Note: the PDK is modified. The flow below ran on ASAP7 with modified .lib files, in which the cells' delays, pin capacitances and power were randomly rescaled. The results are therefore not those of the original ASAP7. The other PDK files (.lef, .gds, wire RC) are unchanged.

--- src/rtl/redmule_qint_pack_if.sv ---
// Target-format enum and the valid/ready stream interface (with byte strobe)
// used on both sides of the low-bit integer packer.
package redmule_qint_pkg;
    typedef enum logic [1:0] {
        QINT_8 = 2'd0,
        QINT_4 = 2'd1,
        QINT_2 = 2'd2
    } qint_fmt_e;
endpackage

interface hwpe_stream_intf_stream #(
    parameter int unsigned DATA_WIDTH = 32
);
    localparam int unsigned STRB_WIDTH = DATA_WIDTH / 8;

    logic                  valid;
    logic                  ready;
    logic [DATA_WIDTH-1:0] data;
    logic [STRB_WIDTH-1:0] strb;

    modport source (output valid, data, strb, input ready);
    modport sink   (input valid, data, strb, output ready);
endinterface

--- src/rtl/redmule_qint_pack.sv ---
// Packs 8-bit-per-lane integer beats into dense QINT_4 / QINT_2 words
// (QINT_8 passes through); a flush emits a partially filled word.
module redmule_qint_pack
    import redmule_qint_pkg::*;
#(
    parameter int unsigned DW = 32
) (
    input  logic                          clk_i,
    input  logic                          rst_ni,
    input  logic                          clear_i,
    input  qint_fmt_e                     fmt_i,
    input  logic                          flush_i,
    hwpe_stream_intf_stream.sink          stream_i,
    hwpe_stream_intf_stream.source        stream_o,
    output logic                          idle_o
);
    localparam int unsigned LANES  = DW / 8;
    localparam int unsigned SW     = DW / 8;
    localparam int unsigned CNT_W  = 2;
    localparam int unsigned FILL_W = $clog2(SW + 1);

    logic [CNT_W-1:0]  cnt_q, cnt_d;
    logic [DW-1:0]     acc_q, acc_d;
    logic [DW-1:0]     out_data_q, out_data_d;
    logic [SW-1:0]     out_strb_q, out_strb_d;
    logic              out_valid_q, out_valid_d;
    logic              flush_pend_q, flush_pend_d;
    logic              idle_q, idle_d;

    logic [DW/2-1:0]   beat4_c;
    logic [DW/4-1:0]   beat2_c;
    logic [DW-1:0]     beat_shift_c;
    logic [CNT_W-1:0]  last_cnt_c;
    logic [CNT_W-1:0]  cnt_after_c;
    logic [DW-1:0]     acc_after_c;
    logic [FILL_W-1:0] filled_c;
    logic [SW-1:0]     part_strb_c;
    logic              out_busy_c;
    logic              accept_c;
    logic              complete_c;
    logic              flush_req_c;
    logic              unused_strb_c;

    // Input strobes carry no meaning for packing.
    assign unused_strb_c = ^stream_i.strb;

    // Low b bits of every lane, densely concatenated (plain truncation).
    always_comb begin
        beat4_c = '0;
        beat2_c = '0;
        for (int unsigned i = 0; i < LANES; i++) begin
            beat4_c[i*4 +: 4] = stream_i.data[i*8 +: 4];
            beat2_c[i*2 +: 2] = stream_i.data[i*8 +: 2];
        end
    end

    // Slot placement of the current beat and last beat index per format.
    always_comb begin
        case (fmt_i)
            QINT_4: begin
                last_cnt_c   = CNT_W'(1);
                beat_shift_c = DW'(beat4_c) << (32'(cnt_q) * (DW / 2));
            end
            QINT_2: begin
                last_cnt_c   = CNT_W'(3);
                beat_shift_c = DW'(beat2_c) << (32'(cnt_q) * (DW / 4));
            end
            default: begin
                last_cnt_c   = CNT_W'(0);
                beat_shift_c = stream_i.data;
            end
        endcase
    end

    assign out_busy_c     = out_valid_q && !stream_o.ready;
    assign stream_i.ready = !flush_pend_q && !((cnt_q == last_cnt_c) && out_busy_c);

    always_comb begin
        accept_c    = stream_i.valid && stream_i.ready;
        complete_c  = accept_c && (cnt_q == last_cnt_c);
        cnt_after_c = accept_c ? cnt_q + CNT_W'(1) : cnt_q;
        acc_after_c = accept_c ? (acc_q | beat_shift_c) : acc_q;
        flush_req_c = flush_i || flush_pend_q;
    end

    // Byte strobe of a partial word: bytes covered by the accepted beats.
    always_comb begin
        case (fmt_i)
            QINT_4:  filled_c = FILL_W'(32'(cnt_after_c) * (SW / 2));
            QINT_2:  filled_c = FILL_W'(32'(cnt_after_c) * (SW / 4));
            default: filled_c = FILL_W'(SW);
        endcase
        part_strb_c = '0;
        for (int unsigned i = 0; i < SW; i++) begin
            part_strb_c[i] = (FILL_W'(i) < filled_c);
        end
    end

    always_comb begin
        cnt_d        = cnt_after_c;
        acc_d        = acc_after_c;
        out_data_d   = out_data_q;
        out_strb_d   = out_strb_q;
        out_valid_d  = out_valid_q && !stream_o.ready;
        flush_pend_d = 1'b0;
        if (complete_c) begin
            cnt_d       = '0;
            acc_d       = '0;
            out_data_d  = acc_after_c;
            out_strb_d  = '1;
            out_valid_d = 1'b1;
        end else if (flush_req_c && (cnt_after_c != '0)) begin
            if (out_busy_c) begin
                flush_pend_d = 1'b1;
            end else begin
                cnt_d       = '0;
                acc_d       = '0;
                out_data_d  = acc_after_c;
                out_strb_d  = part_strb_c;
                out_valid_d = 1'b1;
            end
        end
        if (clear_i) begin
            cnt_d        = '0;
            acc_d        = '0;
            out_valid_d  = 1'b0;
            flush_pend_d = 1'b0;
        end
        idle_d = (cnt_d == '0) && !out_valid_d && !flush_pend_d;
    end

    always_ff @(posedge clk_i or negedge rst_ni) begin
        if (!rst_ni) begin
            cnt_q        <= '0;
            acc_q        <= '0;
            out_data_q   <= '0;
            out_strb_q   <= '0;
            out_valid_q  <= 1'b0;
            flush_pend_q <= 1'b0;
            idle_q       <= 1'b1;
        end else begin
            cnt_q        <= cnt_d;
            acc_q        <= acc_d;
            out_data_q   <= out_data_d;
            out_strb_q   <= out_strb_d;
            out_valid_q  <= out_valid_d;
            flush_pend_q <= flush_pend_d;
            idle_q       <= idle_d;
        end
    end

    assign stream_o.valid = out_valid_q;
    assign stream_o.data  = out_data_q;
    assign stream_o.strb  = out_strb_q;
    assign idle_o         = idle_q;

endmodule
--- src/flat_wrapper.sv ---
// flat-port wrapper written by rule: the top's interface ports become plain ports
module redmule_qint_pack_flat import redmule_qint_pkg::*;
#(
    parameter int unsigned DW = 32
)
  (clk_i, rst_ni, clear_i, fmt_i, flush_i, idle_o, stream_i_valid, stream_i_data, stream_i_strb, stream_i_ready, stream_o_valid, stream_o_data, stream_o_strb, stream_o_ready);
  hwpe_stream_intf_stream stream_i_i ();
  hwpe_stream_intf_stream stream_o_i ();
  input  logic clk_i;
  input  logic rst_ni;
  input  logic clear_i;
  input  qint_fmt_e fmt_i;
  input  logic flush_i;
  output logic idle_o;
  input wire logic [$bits(stream_i_i.valid)-1:0] stream_i_valid;
  input wire logic [$bits(stream_i_i.data)-1:0] stream_i_data;
  input wire logic [$bits(stream_i_i.strb)-1:0] stream_i_strb;
  output wire logic [$bits(stream_i_i.ready)-1:0] stream_i_ready;
  output wire logic [$bits(stream_o_i.valid)-1:0] stream_o_valid;
  output wire logic [$bits(stream_o_i.data)-1:0] stream_o_data;
  output wire logic [$bits(stream_o_i.strb)-1:0] stream_o_strb;
  input wire logic [$bits(stream_o_i.ready)-1:0] stream_o_ready;
  assign stream_i_i.valid = stream_i_valid;
  assign stream_i_i.data = stream_i_data;
  assign stream_i_i.strb = stream_i_strb;
  assign stream_i_ready = stream_i_i.ready;
  assign stream_o_valid = stream_o_i.valid;
  assign stream_o_data = stream_o_i.data;
  assign stream_o_strb = stream_o_i.strb;
  assign stream_o_i.ready = stream_o_ready;
  redmule_qint_pack #(.DW(DW)) u_core (.clk_i(clk_i), .rst_ni(rst_ni), .clear_i(clear_i), .fmt_i(fmt_i), .flush_i(flush_i), .stream_i(stream_i_i), .stream_o(stream_o_i), .idle_o(idle_o));
endmodule
--- config.mk ---
export PLATFORM = asap7
export DESIGN_NAME = redmule_qint_pack_flat
export DESIGN_NICKNAME = d
export VERILOG_FILES = /design/src/rtl/redmule_qint_pack_if.sv /design/src/rtl/redmule_qint_pack.sv /design/src/flat_wrapper.sv
export SDC_FILE = /design/constraint.sdc
export NUM_CORES = 1
export LEC_CHECK = 0
export BUFFER_PORTS_ARGS = -buffer_cell BUFx2_ASAP7_75t_R
export CORE_MARGIN = 1
export CORE_UTILIZATION = 50
export CORNER = TC
export CTS_BUF_LIST = BUFx8_ASAP7_75t_R
export CTS_CLUSTER_DIAMETER = 50
export DETAILED_ROUTE_END_ITERATION = 12
export GPL_TIMING_DRIVEN = 1
export HOLD_SLACK_MARGIN = 3.0
export PLACE_DENSITY_LB_ADDON = 0.12
export REMOVE_ABC_BUFFERS = 1
export SLEW_MARGIN = 20
export SYNTH_ARGS = -nofsm -noshare
export SYNTH_HDL_FRONTEND = slang
export SYNTH_SLANG_ARGS = --single-unit
export TC_NLDM_LIB_FILES = /design/modified/asap7sc7p5t_AO_RVT_TT_nldm_211120.lib /design/modified/asap7sc7p5t_INVBUF_RVT_TT_nldm_220122.lib /design/modified/asap7sc7p5t_OA_RVT_TT_nldm_211120.lib /design/modified/asap7sc7p5t_SIMPLE_RVT_TT_nldm_211120.lib /design/modified/asap7sc7p5t_SEQ_RVT_TT_nldm_220123.lib
--- constraint.sdc ---
# times in ps, capacitances in fF
create_clock -name clk_i -period 530 [get_ports clk_i]
set_input_delay 159 -clock clk_i [delete_from_list [all_inputs] [get_ports clk_i]]
set_output_delay 159 -clock clk_i [all_outputs]
set_load 5 [all_outputs]
--- asap7_excerpts/config.mk ---
# From asap7/config.mk (excerpt)
# A value set with ?= is a default, which the design's own settings replace.
export DONT_USE_CELLS          = *x1p*_ASAP7* *xp*_ASAP7*
export DONT_USE_CELLS          += SDF* ICG*
export IO_PLACER_H             ?= M4
export IO_PLACER_V             ?= M5
export PLACE_DENSITY ?= 0.60
export MIN_ROUTING_LAYER       ?= M2
export MIN_CLK_ROUTING_LAYER   ?= M4
export MAX_ROUTING_LAYER       ?= M7
--- asap7_excerpts/tech.lef ---
# From asap7/lef/asap7_tech_1x_201209.lef (excerpt)
LAYER M2
  TYPE ROUTING ;
  DIRECTION HORIZONTAL ;
  WIDTH 0.018 ;
  PITCH 0.045 0.036 ;
END M2
LAYER M3
  TYPE ROUTING ;
  DIRECTION VERTICAL ;
  PITCH 0.036 ;
  WIDTH 0.018 ;
END M3
LAYER M4
  TYPE ROUTING ;
  DIRECTION HORIZONTAL ;
  PITCH 0.048 ;
  WIDTH 0.024 ;
END M4
LAYER M5
  TYPE ROUTING ;
  DIRECTION VERTICAL ;
  PITCH 0.048 ;
  WIDTH 0.024 ;
END M5
LAYER M6
  TYPE ROUTING ;
  DIRECTION HORIZONTAL ;
  PITCH 0.064 ;
  WIDTH 0.032 ;
END M6
LAYER M7
  TYPE ROUTING ;
  DIRECTION VERTICAL ;
  PITCH 0.064 ;
  WIDTH 0.032 ;
  TYPE ROUTING ;
  DIRECTION VERTICAL ;
END M7
# From asap7/lef/asap7sc7p5t_28_R_1x_220121a.lef (excerpt)
SITE asap7sc7p5t
  CLASS CORE ;
  SIZE 0.054 BY 0.270 ;
END asap7sc7p5t
--- asap7_excerpts/setRC.tcl ---
# From asap7/setRC.tcl (excerpt)
# kohm/um and fF/um, for estimates until the routed wires are extracted.
set_layer_rc -layer M2 -resistance 4.62311E-02 -capacitance 1.84542E-01
set_layer_rc -layer M3 -resistance 3.63251E-02 -capacitance 1.53955E-01
set_layer_rc -layer M4 -resistance 2.03083E-02 -capacitance 1.89434E-01
set_layer_rc -layer M5 -resistance 1.93005E-02 -capacitance 1.71593E-01
set_layer_rc -layer M6 -resistance 1.18619E-02 -capacitance 1.76146E-01
set_layer_rc -layer M7 -resistance 1.25311E-02 -capacitance 1.47030E-01
set_wire_rc -signal -resistance 3.23151E-02 -capacitance 1.73323E-01
set_wire_rc -clock -resistance 5.13971E-02 -capacitance 1.44549E-01
--- asap7_excerpts/modified/cells.lib ---
/* modified .lib: these are not the original PDK's values */
/* An excerpt, not the whole library; the values are the modified ones that the flow read. It holds,
   for a selection of cell families, the type with the most instances after synthesis of the first
   run. It also covers part of the worst setup path after layout of the first run. Delay tables are
   given for some arcs of that path, cut to the rows and columns near its slews and loads. Of an
   arc's conditions, only those that set its delay on the path are kept. Further tables are
   examples, with their first few index points only. Units and nominal conditions, the same in each
   file, are given once. Other cells, attributes and tables are omitted. */
/* /design/modified/asap7sc7p5t_AO_RVT_TT_nldm_211120.lib (modified) */
library (asap7sc7p5t_AO_RVT_TT_nldm_211120) {
  delay_model : table_lookup;
  capacitive_load_unit (1,ff);
  leakage_power_unit : "1pW";
  time_unit : "1ps";
  voltage_unit : "1V";
  nom_voltage : 0.7;
  lu_table_template (delay_template_7x7_x1) {
    variable_1 : input_net_transition;
    variable_2 : total_output_net_capacitance;
  }
  power_lut_template (power_template_7x7_x1) {
    variable_1 : input_transition_time;
    variable_2 : total_output_net_capacitance;
  }
  cell (AO21x1_ASAP7_75t_R) {
    area : 0.08748;
    leakage_power () {
      value : 116.48;
    }
    pin (Y) {
      direction : output;
      function : "(A1 * A2) + (B)";
      timing () {
        related_pin : "A1";
        timing_sense : positive_unate;
        timing_type : combinational;
        cell_rise (delay_template_7x7_x1) {
          index_1 ("20, 40");
          index_2 ("0.72, 1.44");
          values ( \
            "20.4007, 23.7717", \
            "23.6719, 27.1005" \
          );
        }
      }
      internal_power () {
        related_pin : "B";
        when : "(!A1 * !A2)";
        rise_power (power_template_7x7_x1) {
          index_1 ("5, 10, 20");
          index_2 ("0.72, 1.44");
          values ( \
            "0.0636754, 0.0662294", \
            "0.0610546, 0.0634643", \
            "0.0584867, 0.0605176" \
          );
        }
      }
    }
    pin (A1) {
      direction : input;
      capacitance : 0.544905;
    }
    pin (A2) {
      direction : input;
      capacitance : 0.55862;
    }
    pin (B) {
      direction : input;
      capacitance : 0.559322;
    }
  }
}
/* /design/modified/asap7sc7p5t_INVBUF_RVT_TT_nldm_220122.lib (modified) */
library (asap7sc7p5t_INVBUF_RVT_TT_nldm_211120) {
  lu_table_template (delay_template_7x7_x1) {
    variable_1 : input_net_transition;
    variable_2 : total_output_net_capacitance;
  }
  cell (BUFx2_ASAP7_75t_R) {
    area : 0.0729;
    leakage_power () {
      value : 115.962;
    }
    pin (Y) {
      direction : output;
      function : "A";
      timing () {
        related_pin : "A";
        timing_sense : positive_unate;
        timing_type : combinational;
        cell_rise (delay_template_7x7_x1) {
          index_1 ("5, 10");
          index_2 ("2.88, 5.76, 11.52");
          values ( \
            "18.8551, 24.4182, 35.0685", \
            "20.4454, 26.1104, 36.6973" \
          );
        }
        cell_fall (delay_template_7x7_x1) {
          index_1 ("5, 10");
          index_2 ("5.76, 11.52");
          values ( \
            "24.6381, 33.542", \
            "26.2091, 35.1135" \
          );
        }
      }
    }
    pin (A) {
      direction : input;
      capacitance : 0.475508;
    }
  }
  cell (INVx1_ASAP7_75t_R) {
    area : 0.04374;
    leakage_power () {
      value : 68.5528;
    }
    pin (Y) {
      direction : output;
      function : "!A";
      timing () {
        related_pin : "A";
        timing_sense : negative_unate;
        timing_type : combinational;
        cell_rise (delay_template_7x7_x1) {
          index_1 ("5, 10, 20");
          index_2 ("0.72, 1.44, 2.88");
          values ( \
            "11.6731, 16.6317, 26.3226", \
            "14.7019, 19.6309, 29.2588", \
            "19.5925, 25.8039, 35.7682" \
          );
        }
      }
    }
    pin (A) {
      direction : input;
      capacitance : 0.52074;
    }
  }
}
/* /design/modified/asap7sc7p5t_OA_RVT_TT_nldm_211120.lib (modified) */
library (asap7sc7p5t_OA_RVT_TT_nldm_211120) {
  lu_table_template (delay_template_7x7_x1) {
    variable_1 : input_net_transition;
    variable_2 : total_output_net_capacitance;
  }
  power_lut_template (power_template_7x7_x1) {
    variable_1 : input_transition_time;
    variable_2 : total_output_net_capacitance;
  }
  cell (OA21x2_ASAP7_75t_R) {
    area : 0.10206;
    leakage_power () {
      value : 136.923;
    }
    pin (Y) {
      direction : output;
      function : "(A1 * B) + (A2 * B)";
      timing () {
        related_pin : "A1";
        timing_sense : positive_unate;
        timing_type : combinational;
        cell_rise (delay_template_7x7_x1) {
          index_1 ("5, 10");
          index_2 ("1.44, 2.88, 5.76");
          values ( \
            "25.6626, 30.1495, 37.9372", \
            "27.513, 31.9968, 39.7749" \
          );
        }
      }
      internal_power () {
        related_pin : "B";
        when : "(!A1 * A2)";
        rise_power (power_template_7x7_x1) {
          index_1 ("5, 10");
          index_2 ("1.44, 2.88");
          values ( \
            "0.106412, 0.111554", \
            "0.104143, 0.109131" \
          );
        }
      }
    }
    pin (A1) {
      direction : input;
      capacitance : 0.488122;
    }
    pin (A2) {
      direction : input;
      capacitance : 0.514704;
    }
    pin (B) {
      direction : input;
      capacitance : 0.503936;
    }
  }
}
/* /design/modified/asap7sc7p5t_SIMPLE_RVT_TT_nldm_211120.lib (modified) */
library (asap7sc7p5t_SIMPLE_RVT_TT_nldm_211120) {
  lu_table_template (delay_template_7x7_x1) {
    variable_1 : input_net_transition;
    variable_2 : total_output_net_capacitance;
  }
  cell (AND2x2_ASAP7_75t_R) {
    area : 0.08748;
    leakage_power () {
      value : 185.735;
    }
    pin (Y) {
      direction : output;
      function : "(A * B)";
      timing () {
        related_pin : "B";
        timing_sense : positive_unate;
        timing_type : combinational;
        cell_rise (delay_template_7x7_x1) {
          index_1 ("10, 20");
          index_2 ("1.44, 2.88");
          values ( \
            "21.4628, 25.1403", \
            "24.5719, 28.2223" \
          );
        }
      }
    }
    pin (A) {
      direction : input;
      capacitance : 0.434993;
    }
    pin (B) {
      direction : input;
      capacitance : 0.47369;
    }
  }
  cell (NAND2x1_ASAP7_75t_R) {
    area : 0.08748;
    leakage_power () {
      value : 103.096;
    }
    pin (Y) {
      direction : output;
      function : "(!A) + (!B)";
    }
    pin (A) {
      direction : input;
      capacitance : 0.732735;
    }
    pin (B) {
      direction : input;
      capacitance : 0.732845;
    }
  }
  cell (NAND3x1_ASAP7_75t_R) {
    area : 0.16038;
    pin (Y) {
      direction : output;
      function : "(!A) + (!B) + (!C)";
      timing () {
        related_pin : "C";
        timing_sense : negative_unate;
        timing_type : combinational;
        cell_rise (delay_template_7x7_x1) {
          index_1 ("10, 20, 40");
          index_2 ("0.72, 1.44");
          values ( \
            "19.6623, 23.4701", \
            "24.2078, 27.8462", \
            "32.7469, 37.0331" \
          );
        }
      }
    }
    pin (A) {
      direction : input;
      capacitance : 0.957249;
    }
    pin (B) {
      direction : input;
      capacitance : 0.932644;
    }
    pin (C) {
      direction : input;
      capacitance : 0.89392;
    }
  }
  cell (NOR2x1_ASAP7_75t_R) {
    area : 0.08748;
    leakage_power () {
      value : 76.3184;
    }
    pin (Y) {
      direction : output;
      function : "(!A * !B)";
      timing () {
        related_pin : "A";
        timing_sense : negative_unate;
        timing_type : combinational;
        cell_rise (delay_template_7x7_x1) {
          index_1 ("5, 10");
          index_2 ("0.72, 1.44");
          values ( \
            "12.06, 15.7057", \
            "14.0138, 17.6883" \
          );
        }
      }
    }
    pin (A) {
      direction : input;
      capacitance : 0.941278;
    }
    pin (B) {
      direction : input;
      capacitance : 0.956149;
    }
  }
  cell (OR3x1_ASAP7_75t_R) {
    area : 0.08748;
    leakage_power () {
      value : 103.726;
    }
    pin (Y) {
      direction : output;
      function : "(A) + (B) + (C)";
      timing () {
        related_pin : "A";
        timing_sense : positive_unate;
        timing_type : combinational;
        cell_rise (delay_template_7x7_x1) {
          index_1 ("5, 10, 20");
          index_2 ("0.72, 1.44, 2.88");
          values ( \
            "12.9056, 15.874, 21.5153", \
            "14.531, 17.4939, 23.144", \
            "17.3197, 20.2898, 25.9461" \
          );
        }
      }
    }
    pin (A) {
      direction : input;
      capacitance : 0.514613;
    }
    pin (B) {
      direction : input;
      capacitance : 0.481164;
    }
    pin (C) {
      direction : input;
      capacitance : 0.481413;
    }
  }
  cell (TIEHIx1_ASAP7_75t_R) {
    area : 0.04374;
    leakage_power () {
      value : 0.666393;
    }
    pin (H) {
      direction : output;
      function : "1";
    }
  }
  cell (XNOR2x1_ASAP7_75t_R) {
    area : 0.17496;
    leakage_power () {
      value : 230.025;
    }
    pin (Y) {
      direction : output;
      function : "(A * B) + (!A * !B)";
    }
    pin (A) {
      direction : input;
      capacitance : 1.12447;
    }
    pin (B) {
      direction : input;
      capacitance : 1.1221;
    }
  }
  cell (XOR2x1_ASAP7_75t_R) {
    area : 0.17496;
    pin (Y) {
      direction : output;
      function : "(A * !B) + (!A * B)";
      timing () {
        related_pin : "A";
        timing_sense : positive_unate;
        timing_type : combinational;
        when : "!B";
        cell_fall (delay_template_7x7_x1) {
          index_1 ("10, 20, 40");
          index_2 ("1.44, 2.88, 5.76");
          values ( \
            "44.0362, 49.6951, 59.1769", \
            "48.3744, 54.0102, 63.5198", \
            "56.2606, 62.009, 71.462" \
          );
        }
      }
    }
    pin (A) {
      direction : input;
      capacitance : 1.12406;
    }
    pin (B) {
      direction : input;
      capacitance : 1.12671;
    }
  }
}
/* /design/modified/asap7sc7p5t_SEQ_RVT_TT_nldm_220123.lib (modified) */
library (asap7sc7p5t_SEQ_RVT_TT_nldm_220123) {
  lu_table_template (delay_template_7x7) {
    variable_1 : input_net_transition;
    variable_2 : total_output_net_capacitance;
  }
  power_lut_template (passive_power_template_7x1) {
    variable_1 : input_transition_time;
  }
  cell (DFFASRHQNx1_ASAP7_75t_R) {
    area : 0.37908;
    leakage_power () {
      value : 369.35;
    }
    pin (QN) {
      direction : output;
      function : "IQN";
      timing () {
        related_pin : "CLK";
        timing_sense : non_unate;
        timing_type : rising_edge;
        cell_rise (delay_template_7x7) {
          index_1 ("5, 10");
          index_2 ("0.72, 1.44");
          values ( \
            "87.6991, 96.5681", \
            "90.6483, 99.5145" \
          );
        }
      }
    }
    pin (CLK) {
      direction : input;
      capacitance : 0.476786;
      internal_power () {
        when : "(!D * !RESETN * !SETN * !QN)";
        rise_power (passive_power_template_7x1) {
          index_1 ("5, 10");
          values ( \
            "0.245653, 0.242979" \
          );
        }
      }
    }
    pin (D) {
      direction : input;
      capacitance : 0.578529;
    }
    pin (RESETN) {
      direction : input;
      capacitance : 0.761984;
    }
    pin (SETN) {
      direction : input;
      capacitance : 1.11183;
    }
    ff (IQN,IQNN) {
      clear : "!SETN";
      clocked_on : "CLK";
      next_state : "!D";
      preset : "!RESETN";
    }
  }
}
The following results are with the modified .lib, not the original.
* Word-level counts from Yosys, hierarchy flattened
Cells that the tools add are included. W data, S select, Z words.
Operators by class: $add $sub $neg 1, $lt $le $gt $ge 4, equality and inequality tests 4, shifts and indexed selects 2, multiplexer cells 26, bitwise logic cells 1, reduce and logical (&&, ||, !) cells 18
Operators by type and width (number):
- $mux W32 | 8
- $pmux W32 S2 | 1
- $or A32 B32 Y32 | 1
- $shl A16 B6 Y32 | 1
- $shl A8 B5 Y32 | 1
- $mux W4 | 3
- $mux W2 | 5
- $logic_and A1 B1 Y1 | 8
- $mux W1 | 7
- $lt A1 B3 Y1 const A | 2
- $lt A2 B3 Y1 const A | 2
- $pmux W3 S2 | 1
- $logic_not A1 Y1 | 5
- $pmux W2 S2 | 1
- $reduce_bool A2 Y1 | 2
- $add A2 B1 Y2 const B | 1
- $eq A2 B1 Y1 const B | 1
- $eq A2 B2 Y1 | 1
- $eq A2 B2 Y1 const B | 1
- $logic_not A2 Y1 | 1
- $ne A2 B2 Y1 const B | 1
- $reduce_and A2 Y1 | 1
- $logic_or A1 B1 Y1 | 1
Storage, ports and cells: bits in registers 73, output and inout port bits 39, word-level logic and storage cells 63

* Longest topological paths before layout
Gate-level depths: netlist of the first run.
depth in word-level cells 16, depth in mapped cells 9, depth with buffers taken out 6

* Worst setup path after synthesis of the first run
No wires, ideal clock.
path type input -> output, start input fmt_i[0], end output stream_i_ready, arrival 308.0 ps, data required time 371.0 ps, setup slack 63.0 ps, stages 5, path through BUFx6f > XOR2x1 > NAND3x1 > AO21x1 > AND2x2
Between the ends: longest elaborated chain between the ends 6
Ends and longest elaborated chain:
- from (decl) | line flat_wrapper.sv:12 | input qint_fmt_e fmt_i;
- $eq A2 B2 Y1 / $eq A2 B1 Y1 (equally long branches) | line redmule_qint_pack.sv:59 | case (fmt_i)
- $pmux W2 S2 (*) | line redmule_qint_pack.sv:59
- $eq A2 B2 Y1 (*) | line redmule_qint_pack.sv:76 | assign stream_i.ready = !flush_pend_q && !((cnt_q == last_cnt_c) && out_busy_c);
- $logic_and A1 B1 Y1 (*) | line redmule_qint_pack.sv:76
- $logic_not A1 Y1 (*) | line redmule_qint_pack.sv:76
- $logic_and A1 B1 Y1 (*) | line redmule_qint_pack.sv:76
- to (decl) | line flat_wrapper.sv:18 | output wire logic [$bits(stream_i_i.ready)-1:0] stream_i_ready;
Every way passes the cells marked *; elsewhere a longest branch is shown, timed or not.

* Final worst setup path of the first run
Ends and elaborated chain as after synthesis.

* The excerpt's cells in the synthesized netlist of the first run
Instances and area:
- DFFASRHQNx1 | number 73, area of all instances 27.673 µm²
- INVx1 | number 70, area of all instances 3.062 µm²
- OA21x2 | number 45, area of all instances 4.593 µm²
- AO21x1 | number 38, area of all instances 3.324 µm²
- AND2x2 | number 37, area of all instances 3.237 µm²
- OR3x1 | number 19, area of all instances 1.662 µm²
- BUFx2 | number 15, area of all instances 1.094 µm²
- NOR2x1 | number 6, area of all instances 0.525 µm²
- NAND2x1 | number 5, area of all instances 0.437 µm²
- NAND3x1 | number 2, area of all instances 0.321 µm²
- XNOR2x1 | number 1, area of all instances 0.175 µm²
- XOR2x1 | number 1, area of all instances 0.175 µm²
- TIEHIx1 | number 1, area of all instances 0.044 µm²
- other types (20) | number 90, area of all instances 11.926 µm²
- all cells | number 403, area of all instances 58.247 µm²

* Worst setup path after layout of the first run, arc by arc
With extracted wires. A load is pins plus wire; the timer also models wire resistance, so a delay can differ from the table's value at that load.
Launch: path type input -> output, input arrival 159.0 ps
Arcs:
- BUFx2 | arc A -> Y, transitions fall -> fall, wire delay to the input 0.0 ps, input slew 0.1 ps, load capacitance 8.39 fF, arc delay 26.5 ps
- XOR2x1 | arc A -> Y, transitions fall -> fall, wire delay to the input 1.1 ps, input slew 32.1 ps, load capacitance 1.88 fF, arc delay 54.8 ps
- NAND3x1 | arc C -> Y, transitions fall -> rise, wire delay to the input 0.1 ps, input slew 39.0 ps, load capacitance 1.28 fF, arc delay 35.6 ps
- AO21x1 | arc A1 -> Y, transitions rise -> rise, wire delay to the input 0.1 ps, input slew 35.6 ps, load capacitance 0.80 fF, arc delay 23.3 ps
- AND2x2 | arc B -> Y, transitions rise -> rise, wire delay to the input 0.1 ps, input slew 12.2 ps, load capacitance 0.65 fF, arc delay 20.1 ps
- BUFx2 | arc A -> Y, transitions rise -> rise, wire delay to the input 0.1 ps, input slew 9.8 ps, load capacitance 5.14 fF, arc delay 24.6 ps
At the end point: arrival 345.9 ps, data required time 371.0 ps, setup slack 25.1 ps

The following results are with the modified .lib, not the original.
==> results.md, run 1 <==
Detailed routing:
- After detailed routing, the average wire length per cell comes to between 1.5 and 2 µm.
- For this block, the initial DRC count from the detailed router was 107.
- In the detailed route, the total length drawn on M4 is 133 µm.
- The final routed wirelength across all metal layers is 1240 µm.
- The post-route antenna net violation count is 0.
- The length of routed wiring on M2 is about 440 µm.
- Using the TritonRoute via totals, the vias-per-cell ratio works out to between 6 and 7.
- The DRC violation count after routing is 0.
- The final route contains about 4.3k vias.
- The detailed-routed wire length on M3 is between 500 and 600 µm.
- The length of the first detailed-routing pass in iterations is 4.

Flow run:
- Across the run, the number of max-cap violations was 0.

Logic synthesis:
- The number of synthesis warnings is 1.
- The share of synthesized area in the top cell type comes to between 40% and 50%.
- After synthesis, the largest family of logic cells by area is compound AO/OA/AOI/OAI gates.
- Of all cell types, the one taking the most synthesized area is DFFASRHQNx1.
- The simple-gate portion of the synthesized area is between 10 and 15%.
- The flip-flop and latch count after synthesis is 73.
- The total standard cell area after synthesis is 58.2 µm².
- The count of mapped cells out of synthesis is around 400.
- In the post-synthesis netlist, the biggest area contributors are DFFASRHQNx1 48%, OA21x2 7.9%, AO222x2 7.2%.
- The xor/xnor share of the synthesized area is 0.876%.
- The complex-gate fraction of the synthesized area is 28.4%.
- A synthesized cell averages 0.145 µm².
- The area share of fa/ha/maj cells after synthesis is 0%.
- The netlist uses 33 different library cells.
- Of the synthesized area, sequential elements account for a little under half.

Placement:
- The last weighted congestion value of the routability-driven placer is roughly 0.56.
- The number of placed instances, taps included, is ~620.
- The number of buffers added on ports is 78.
- At the placement stage, the worst setup path has a slack of roughly 28 ps.
- Once detailed placement completed, the half-perimeter wirelength came to between 800 and 900 µm.
- After detailed placement, the total cell area comes to roughly 70 µm².

Power:
- In this run the static leakage power is approximately 49 nW.
- The cell area power density is 6590 mW/mm².
- The maximum ir drop on the vdd rail is approximately 2800 µV.

Layout:
- The sequential cells in the finished layout cover a total of about 28 µm².
- The number of nets in the finished design is approximately 600.
- The ratio of cells with drive above 1 in the final layout is between 30 and 40%.
- The count of filler cells inserted in the layout is between 600 and 700.
- The finished layout holds ~630 standard cells, fillers aside.
- The area growth from synthesis to layout is 20.2%.
- The total non-filler cell area in the finished layout is around 70 µm².
- The multi-input combinational cells in the finished layout cover a total of about 25 µm².
- The count of antenna diodes in the layout is 0.

STA:
- Setup slack on the critical path of the routed design comes to around 25 ps.
- The headroom to the max-slew limit is a little under a third.
- The worst path needs ~500 ps of the cycle, external delays included.
- Setup repair after global routing left no endpoint under its margin.
- The final hold violation count is 0.
- The final setup violation count is 0.
- The highest clock rate is 1980 MHz.
- The clock skew after layout is around 2.9 ps.
- The number of max-slew violations in the final report is 0.
- The final critical-path share of the clock period is between 90 and 100%.
- The worst-margin pin slew is between 200 and 250 ps.

Global routing:
- Global routing used 21.0% of the available M2 tracks.
- The number of global-route vias before repair was 3955.
- The overflow left after global routing is 0.
- Entering global routing, the biggest net connects between 70 and 80 pins.
- For this run, global-route usage on M3 was measured as 18.1%.
- The global-route wire length before repair is between 1500 and 2000 µm.
- The combined global-route utilization of all metal layers is a little under a tenth.
- The global routing stage identified its most utilized layer as M2.
- The M4 usage in global routing is 3.11%.

Floorplanning:
- The number of cell rows is 39.
- The core area is ~110 µm².
- The die height is approximately 13 µm.
- In this run the count of I/O pins placed on the die edge is 83.
- The die covers about 160 µm².
- From left edge to right edge, the die measures about 13 µm.
- The starting density of the core is about half.

Setup path:
- The worst setup path is of the input port to output port kind.
- In this run the critical register-to-register path is captured at u_core.stream_o.data[30].
- The worst setup path is launched from an input port.
- At the worst endpoint, the required time is about 370 ps.
- The highest fanout seen on the critical path is 10.
- The endpoint class of the critical path is an output port.
- The origin of the critical flop-to-flop path is u_core.cnt_q[0].
- Setup slack on the worst reg-to-reg path comes out at 98 ps.
- The number of cells on the worst reg-to-reg path is 7.
- The critical path arrival is approximately 350 ps.

Clock network:
- Clock-pin slew was measured on the worst setup and hold paths at 14 ps.
- TritonCTS built the clock tree.
- Clock latency on the worst-skew pair, taken at its later pin, is just under 50 ps.
- CTS built an H-tree with a depth of 3.
- Post-CTS repair changed the size of 0 cells.
- The count of hold buffers inserted by post-cts repair is 0.
- Buffers added to address setup during post-CTS repair amount to 0.
- The number of CTS-inserted buffers is 9.
- The buffer cell driving the clock tree root is BUFx8.
- The number of buffers on the longest clock path is 2.
- The number of clock sinks seen by CTS is 73.

Worst hold path:
- For hold timing, the worst endpoint is u_core.stream_o.strb[0].
- The worst hold path begins at u_core.stream_o.strb[0].
- The min-delay analysis places its worst path in the category flip-flop to flip-flop.
- Counting instances, the worst hold path has a depth of 1.

Outcome:
- The flow ran to the end, and the final reports show no timing, DRC or antenna violations.
-- cell usage after synthesis --
master / instances
NAND2x1: 5
NOR2x1: 6
OR4x1: 1
OR2x6: 1
OAI21x1: 14
AND3x1: 7
XOR2x1: 1
BUFx3: 6
OR2x2: 1
XNOR2x1: 1
OA31x2: 2
INVx2: 1
AO21x1: 38
AND2x2: 37
BUFx6f: 3
BUFx4f: 2
BUFx2: 15
AOI21x1: 13
NOR2x2: 2
OA211x2: 2
OA21x2: 45
TIEHIx1: 1
DFFASRHQNx1: 73
NOR3x1: 1
XNOR2x2: 1
NAND3x1: 2
AOI211x1: 2
AO222x2: 24
AO32x1: 2
AND4x1: 4
OR3x1: 19
INVx3: 1
INVx1: 70
-- worst max path at each step --
stage                        start                       end  slack (ps)  depth (start not counted)
finish                    fmt_i[0]            stream_i_ready          25                          6
global route              fmt_i[0]            stream_i_ready          22                          6
CTS                       fmt_i[0]            stream_i_ready          27                          6
detailed placement        fmt_i[0]            stream_i_ready          28                          6
global placement          fmt_i[0]            stream_i_ready          31                          6
floorplan           stream_o_ready  u_core.stream_o.data[18]         -83                          6
-- registers in the layout, indices dropped and copies added, names as in the netlist --
signal                 cells
u_core.stream_o.valid      1
u_core.cnt_q               2
u_core.idle_o              1
u_core.stream_o.data      32
u_core.flush_pend_q        1
u_core.stream_o.strb       4
u_core.acc_q              32
-- routing by layer --
metal	up-vias	part of all wire, %
M1	1590	-
M2	2339	36
M3	283	48
M4	64	11
M5	0	5.5
M6	0	0
M7	-	0
-- area by class of cell --
cell class,count,area share (%)
clock inverters,7,0.604
inverters,72,4.56
clock buffers,9,2.25
flip-flops and latches,73,39.5
multi-input cells,231,35.8
repair buffers,88,9.46
tie cells,73,4.56
well taps,78,3.25
-- metrics by stage --
| step | power, W | utilization, % | hold slack [ps] | TNS [ps] |
|---|---|---|---|---|
| floorplan | 0.000316 | - | 86.6 | -3262 |
| detailed placement | 0.000363 | 60.1 | 89.9 | 0 |
| CTS | 0.000464 | 61.9 | 90.2 | 0 |
| global placement | 0.000362 | 60.1 | 89.7 | 0 |
| finish | 0.000461 | 61.9 | 89.8 | 0 |
| global route | 0.000480 | 61.9 | 93.7 | 0 |
-- cell usage in the layout, fill, tap and decap left out, types with 3 or more instances in the layout --
cell | netlist | layout
NOR2x1 | 6 | 6
AO222x2 | 24 | 24
INVx3 | 1 | 3
AND4x1 | 4 | 4
BUFx3 | 6 | 9
AND3x1 | 7 | 7
AOI21x1 | 13 | 13
AO21x1 | 38 | 38
AND2x2 | 37 | 37
OR3x1 | 19 | 19
BUFx8 | 0 | 9
OA21x2 | 45 | 45
DFFASRHQNx1 | 73 | 73
TIEHIx1 | 1 | 73
NAND2x1 | 5 | 5
BUFx2 | 15 | 78
OAI21x1 | 14 | 14
INVx1 | 70 | 71
INVx2 | 1 | 5
-- cells by family (layout without fill, tap and decap cells) --
family	count (synthesis)	in the layout
buffers and inverters	98	176
AO/OA/AOI/OAI	142	142
other	1	73
XOR/XNOR	3	3
flip-flops	73	73
AND/OR/NAND/NOR	86	86
-- critical path, stage by stage --
cell and delay (ps):
BUFx2 27, XOR2x1 55, NAND3x1 36, AO21x1 23, AND2x2 20, BUFx2 25
-- where the power goes --
| part | switching (W) | internal (W) |
|---|---|---|
| combinational | 0.000125 | 0.0000644 |
| clock | 0.0000595 | 0.0000421 |
| sequential | 0.0000140 | 0.000157 |
| total | 0.000198 | 0.000263 |
(Power assumes the default switching activity.)
==> inputs of run 2 (changes only) <==
--- a/config.mk
+++ b/config.mk
@@ -6,8 +6,10 @@
 export NUM_CORES = 1
 export LEC_CHECK = 0
 export BUFFER_PORTS_ARGS = -buffer_cell BUFx2_ASAP7_75t_R
+export CELL_PAD_IN_SITES_DETAIL_PLACEMENT = 2
+export CELL_PAD_IN_SITES_GLOBAL_PLACEMENT = 2
 export CORE_MARGIN = 1
-export CORE_UTILIZATION = 50
+export CORE_UTILIZATION = 39
 export CORNER = TC
 export CTS_BUF_LIST = BUFx8_ASAP7_75t_R
 export CTS_CLUSTER_DIAMETER = 50
The following results are with the modified .lib, not the original.
==> run 2 against run 1 <==
  * Non-clock buffer count rose by 2
  * Global-route usage fell by 0.23 points
  * Final area rose by 1.0%
  * Via count rose by 3.5%
  * Critical path type is now flip-flop to output port
  * Critical endpoint unchanged
  * Largest cell class unchanged
  * Highest routed layer unchanged
==> results.md, run 2 (synthesized netlist as in run 1, its figures left out) <==
Outcome:
- The flow ran to the end, and the final reports show no timing, DRC or antenna violations.

Floorplanning:
- The core area is 144 µm² (+28%).
- The starting density of the core is 40.4% (-11 points).
- The number of cell rows came to 44 (+13%).
- The area of the die was 202 µm² (+24%).
- The number of top-level pins is 83 (unchanged).
- The die height is 14.2 µm (+11%).
- The width of the die came to 14.2 µm (+11%).

Global routing:
- The largest net degree at the start of global routing was 47 (-36%).
- The overflow left after global routing is 0 (unchanged).
- The M3 usage was 18.7% (+0.60 points).
- The global-route wire length before repair came to 2270 µm (+15%).
- The M4 usage in global routing is 2.59% (-0.52 points).
- The M2 usage in global routing is 20.0% (-1.1 points).
- The number of global-route vias before repair is 4381 (+11%).
- The combined global-route utilization of all metal layers is 9.17% (-0.23 points).
- The global routing stage identified its most utilized layer as M2.

Clock network:
- The setup fix buffers added after clock tree synthesis is 0 (unchanged).
- The latest clock arrival within the worst-skew pair came to 49 ps (about the same).
- The number of clock sinks seen by CTS is 73 (unchanged).
- The clock tree from TritonCTS is built.
- The clock transition at the registers of the reported paths is 15 ps (about the same).
- CTS placed an instance of BUFx8 at the clock tree root.
- The count of hold buffers inserted by post-cts repair is 0 (unchanged).
- The number of gates given a new drive strength after cts is 0 (unchanged).
- The number of CTS-inserted buffers is 9 (unchanged).
- The number of buffers on the longest clock path is 2 (unchanged).
- The total number of H-tree levels is 3 (unchanged).

Setup path:
- The signal on the critical path passes through XOR2x1 -> NAND3x1 -> AO21x1 -> AND2x2 -> BUFx2.
- The number of cells traversed by the worst register-to-register path is 7 (unchanged).
- The launching element of the worst setup path is u_core.cnt_q[0].
- The data required time of the critical path is 371 ps (about the same).
- The kind of critical path is flip-flop to output port.
- The total buffers and inverters traversed by the critical path came to 1 (-1).
- The endpoint class of the critical path is an output port.
- The end point of the critical path is stream_i_ready.
- The critical path arrival is 328 ps (-18 ps).
- The minimum setup slack among reg-to-reg paths was 45 ps (-54 ps).
- The delay of the slowest cell on the worst path is 110 ps (+55 ps).
- In this run the critical register-to-register path is launched from u_core.cnt_q[0].
- STA classifies the critical path startpoint as a flip-flop.
- The endpoint identified for the worst register-to-register timing path is u_core.stream_o.data[22].
- The highest fanout seen on the critical path is 2 (-8).
- On the critical path the largest part of the delay comes from flip-flops.
- The cell type of the slowest stage on the worst timing path is DFFASRHQNx1.
- The total number of cells along the worst setup path is 5 (-1).

STA:
- Setup repair after global routing left no endpoint under its margin.
- The post-route setup TNS is 0 ps (unchanged).
- The clock skew after layout is 2.68 ps (-0.221 ps).
- The final critical delay including setup and external delays is 487 ps (-17.8 ps).
- The final critical-path share of the clock period came to 91.9% (-3.4 points).
- The final setup violation count came to 0 (unchanged).
- The final hold violation count is 0 (unchanged).
- The worst-margin pin slew was 131 ps (-88.2 ps).
- The headroom to the max-slew limit is 59.1% (+28 points).
- The highest clock rate is 2050 MHz (+3.7%).
- The number of max-slew violations in the final report came to 0 (unchanged).

Detailed routing:
- The length of the first detailed-routing pass in iterations is 4 (unchanged).
- The DRC violation count after routing is 0 (unchanged).
- The number of vias in the routed layout was 4425 (+3.5%).
- The post-route antenna net violation count is 0 (unchanged).
- The average detailed-routed wire length per instance is 2.27 µm (+16%).
- The final routed wirelength across all metal layers is 1460 µm (+18%).
- The mean number of vias per cell is 6.88 (+1.6%).
- The detailed router's first-iteration violation count is 76 (-29%).

Placement:
- The last weighted congestion value of the routability-driven placer is 0.532 (-5.0%).
- The number of buffers added on ports is 78 (unchanged).
- The cell count after placement is 627 (+2.0%).
- The detailed placement HPWL is 1040 µm (+20%).

Layout:
- The count of filler cells inserted in the layout is 979 (+50%).
- The count of antenna diodes in the layout came to 0 (unchanged).
- The ratio of cells with drive above 1 in the final layout is 40.2% (+0.40 points).
- The number of nets in the finished design is 594 (+0.34%).
- Relative to the synthesized area, the layout overhead comes to 21.4%.
- The filler-free cell count of the finished design came to 643 (+1.9%).
- The most common cell after layout, fill and taps aside is BUFx2.
- The core utilization of the finished layout is 49.0% (-13 points).
- Leaving out fill and tap cells, the most frequent cells in the layout are 78 x BUFx2, 73 x DFFASRHQNx1, 73 x TIEHIx1.

Power:
- The cell area power density came to 6680 mW/mm² (+1.3%).
- The maximum ir drop on the vdd rail was 1310 µV (-53%).
- The leakage power came to 49.5 nW (+1.4%).

Flow run:
- The max-capacitance violation count was 0 (unchanged).

Worst hold path:
- The path type of the worst min-delay path is flip-flop to flip-flop.
[run 2: changes by cell type in the layout (fill, tap and decap cells not counted), sizes merged]
cell	change
BUF	+2
[run 2: worst min-delay path by stage]
stage | cells past startpoint | slack [ps] | start | endpoint
floorplan | 1 | 87 | u_core.stream_o.strb[0] | u_core.stream_o.strb[0]
global placement | 1 | 90 | u_core.stream_o.strb[0] | u_core.stream_o.strb[0]
detailed placement | 1 | 92 | u_core.stream_o.strb[0] | u_core.stream_o.strb[0]
CTS | 1 | 92 | u_core.stream_o.strb[0] | u_core.stream_o.strb[0]
global route | 1 | 95 | u_core.stream_o.strb[0] | u_core.stream_o.strb[0]
finish | 1 | 92 | u_core.stream_o.strb[0] | u_core.stream_o.strb[0]
[run 2: per-stage QoR]
stage | total power, W | setup WS [ps] | area [µm²] | hold WS, ps
after global routing | 0.000492 | 30.0 | 70.7 | 95.4
after floorplan | 0.000316 | -82.8 | 59.1 | 86.6
final | 0.000472 | 43.0 | 70.7 | 91.9
after global placement | 0.000365 | 12.8 | 68.6 | 89.9
after detailed placement | 0.000368 | 4.97 | 68.6 | 92.1
after CTS | 0.000476 | 40.3 | 70.7 | 91.9
[run 2: final cells by class]
| class | count | area, µm² | area share, % |
|---|---|---|---|
| tie | 73 | 3.19 | 4.52 |
| clock inverter | 7 | 0.539 | 0.763 |
| timing repair buffer | 90 | 6.91 | 9.78 |
| sequential | 73 | 27.7 | 39.1 |
| multi-input combinational | 231 | 25.0 | 35.4 |
| inverter | 72 | 3.19 | 4.52 |
| tap | 88 | 2.57 | 3.63 |
| clock buffer | 9 | 1.57 | 2.23 |
[run 2: metal layers]
layer,vias up,wire [µm]
M7,-,0
M6,0,0
M5,0,67
M1,1594,-
M4,62,111
M2,2527,566
M3,242,715
[run 2: where the power goes]
part           leakage (nW)  internal (W)  total [W]  switching [W]
Combinational          31.6     0.0000651   0.000192       0.000127
Sequential             15.2      0.000156   0.000171      0.0000149
Clock                  2.61     0.0000439   0.000108      0.0000645
Total                  49.5      0.000265   0.000472       0.000206
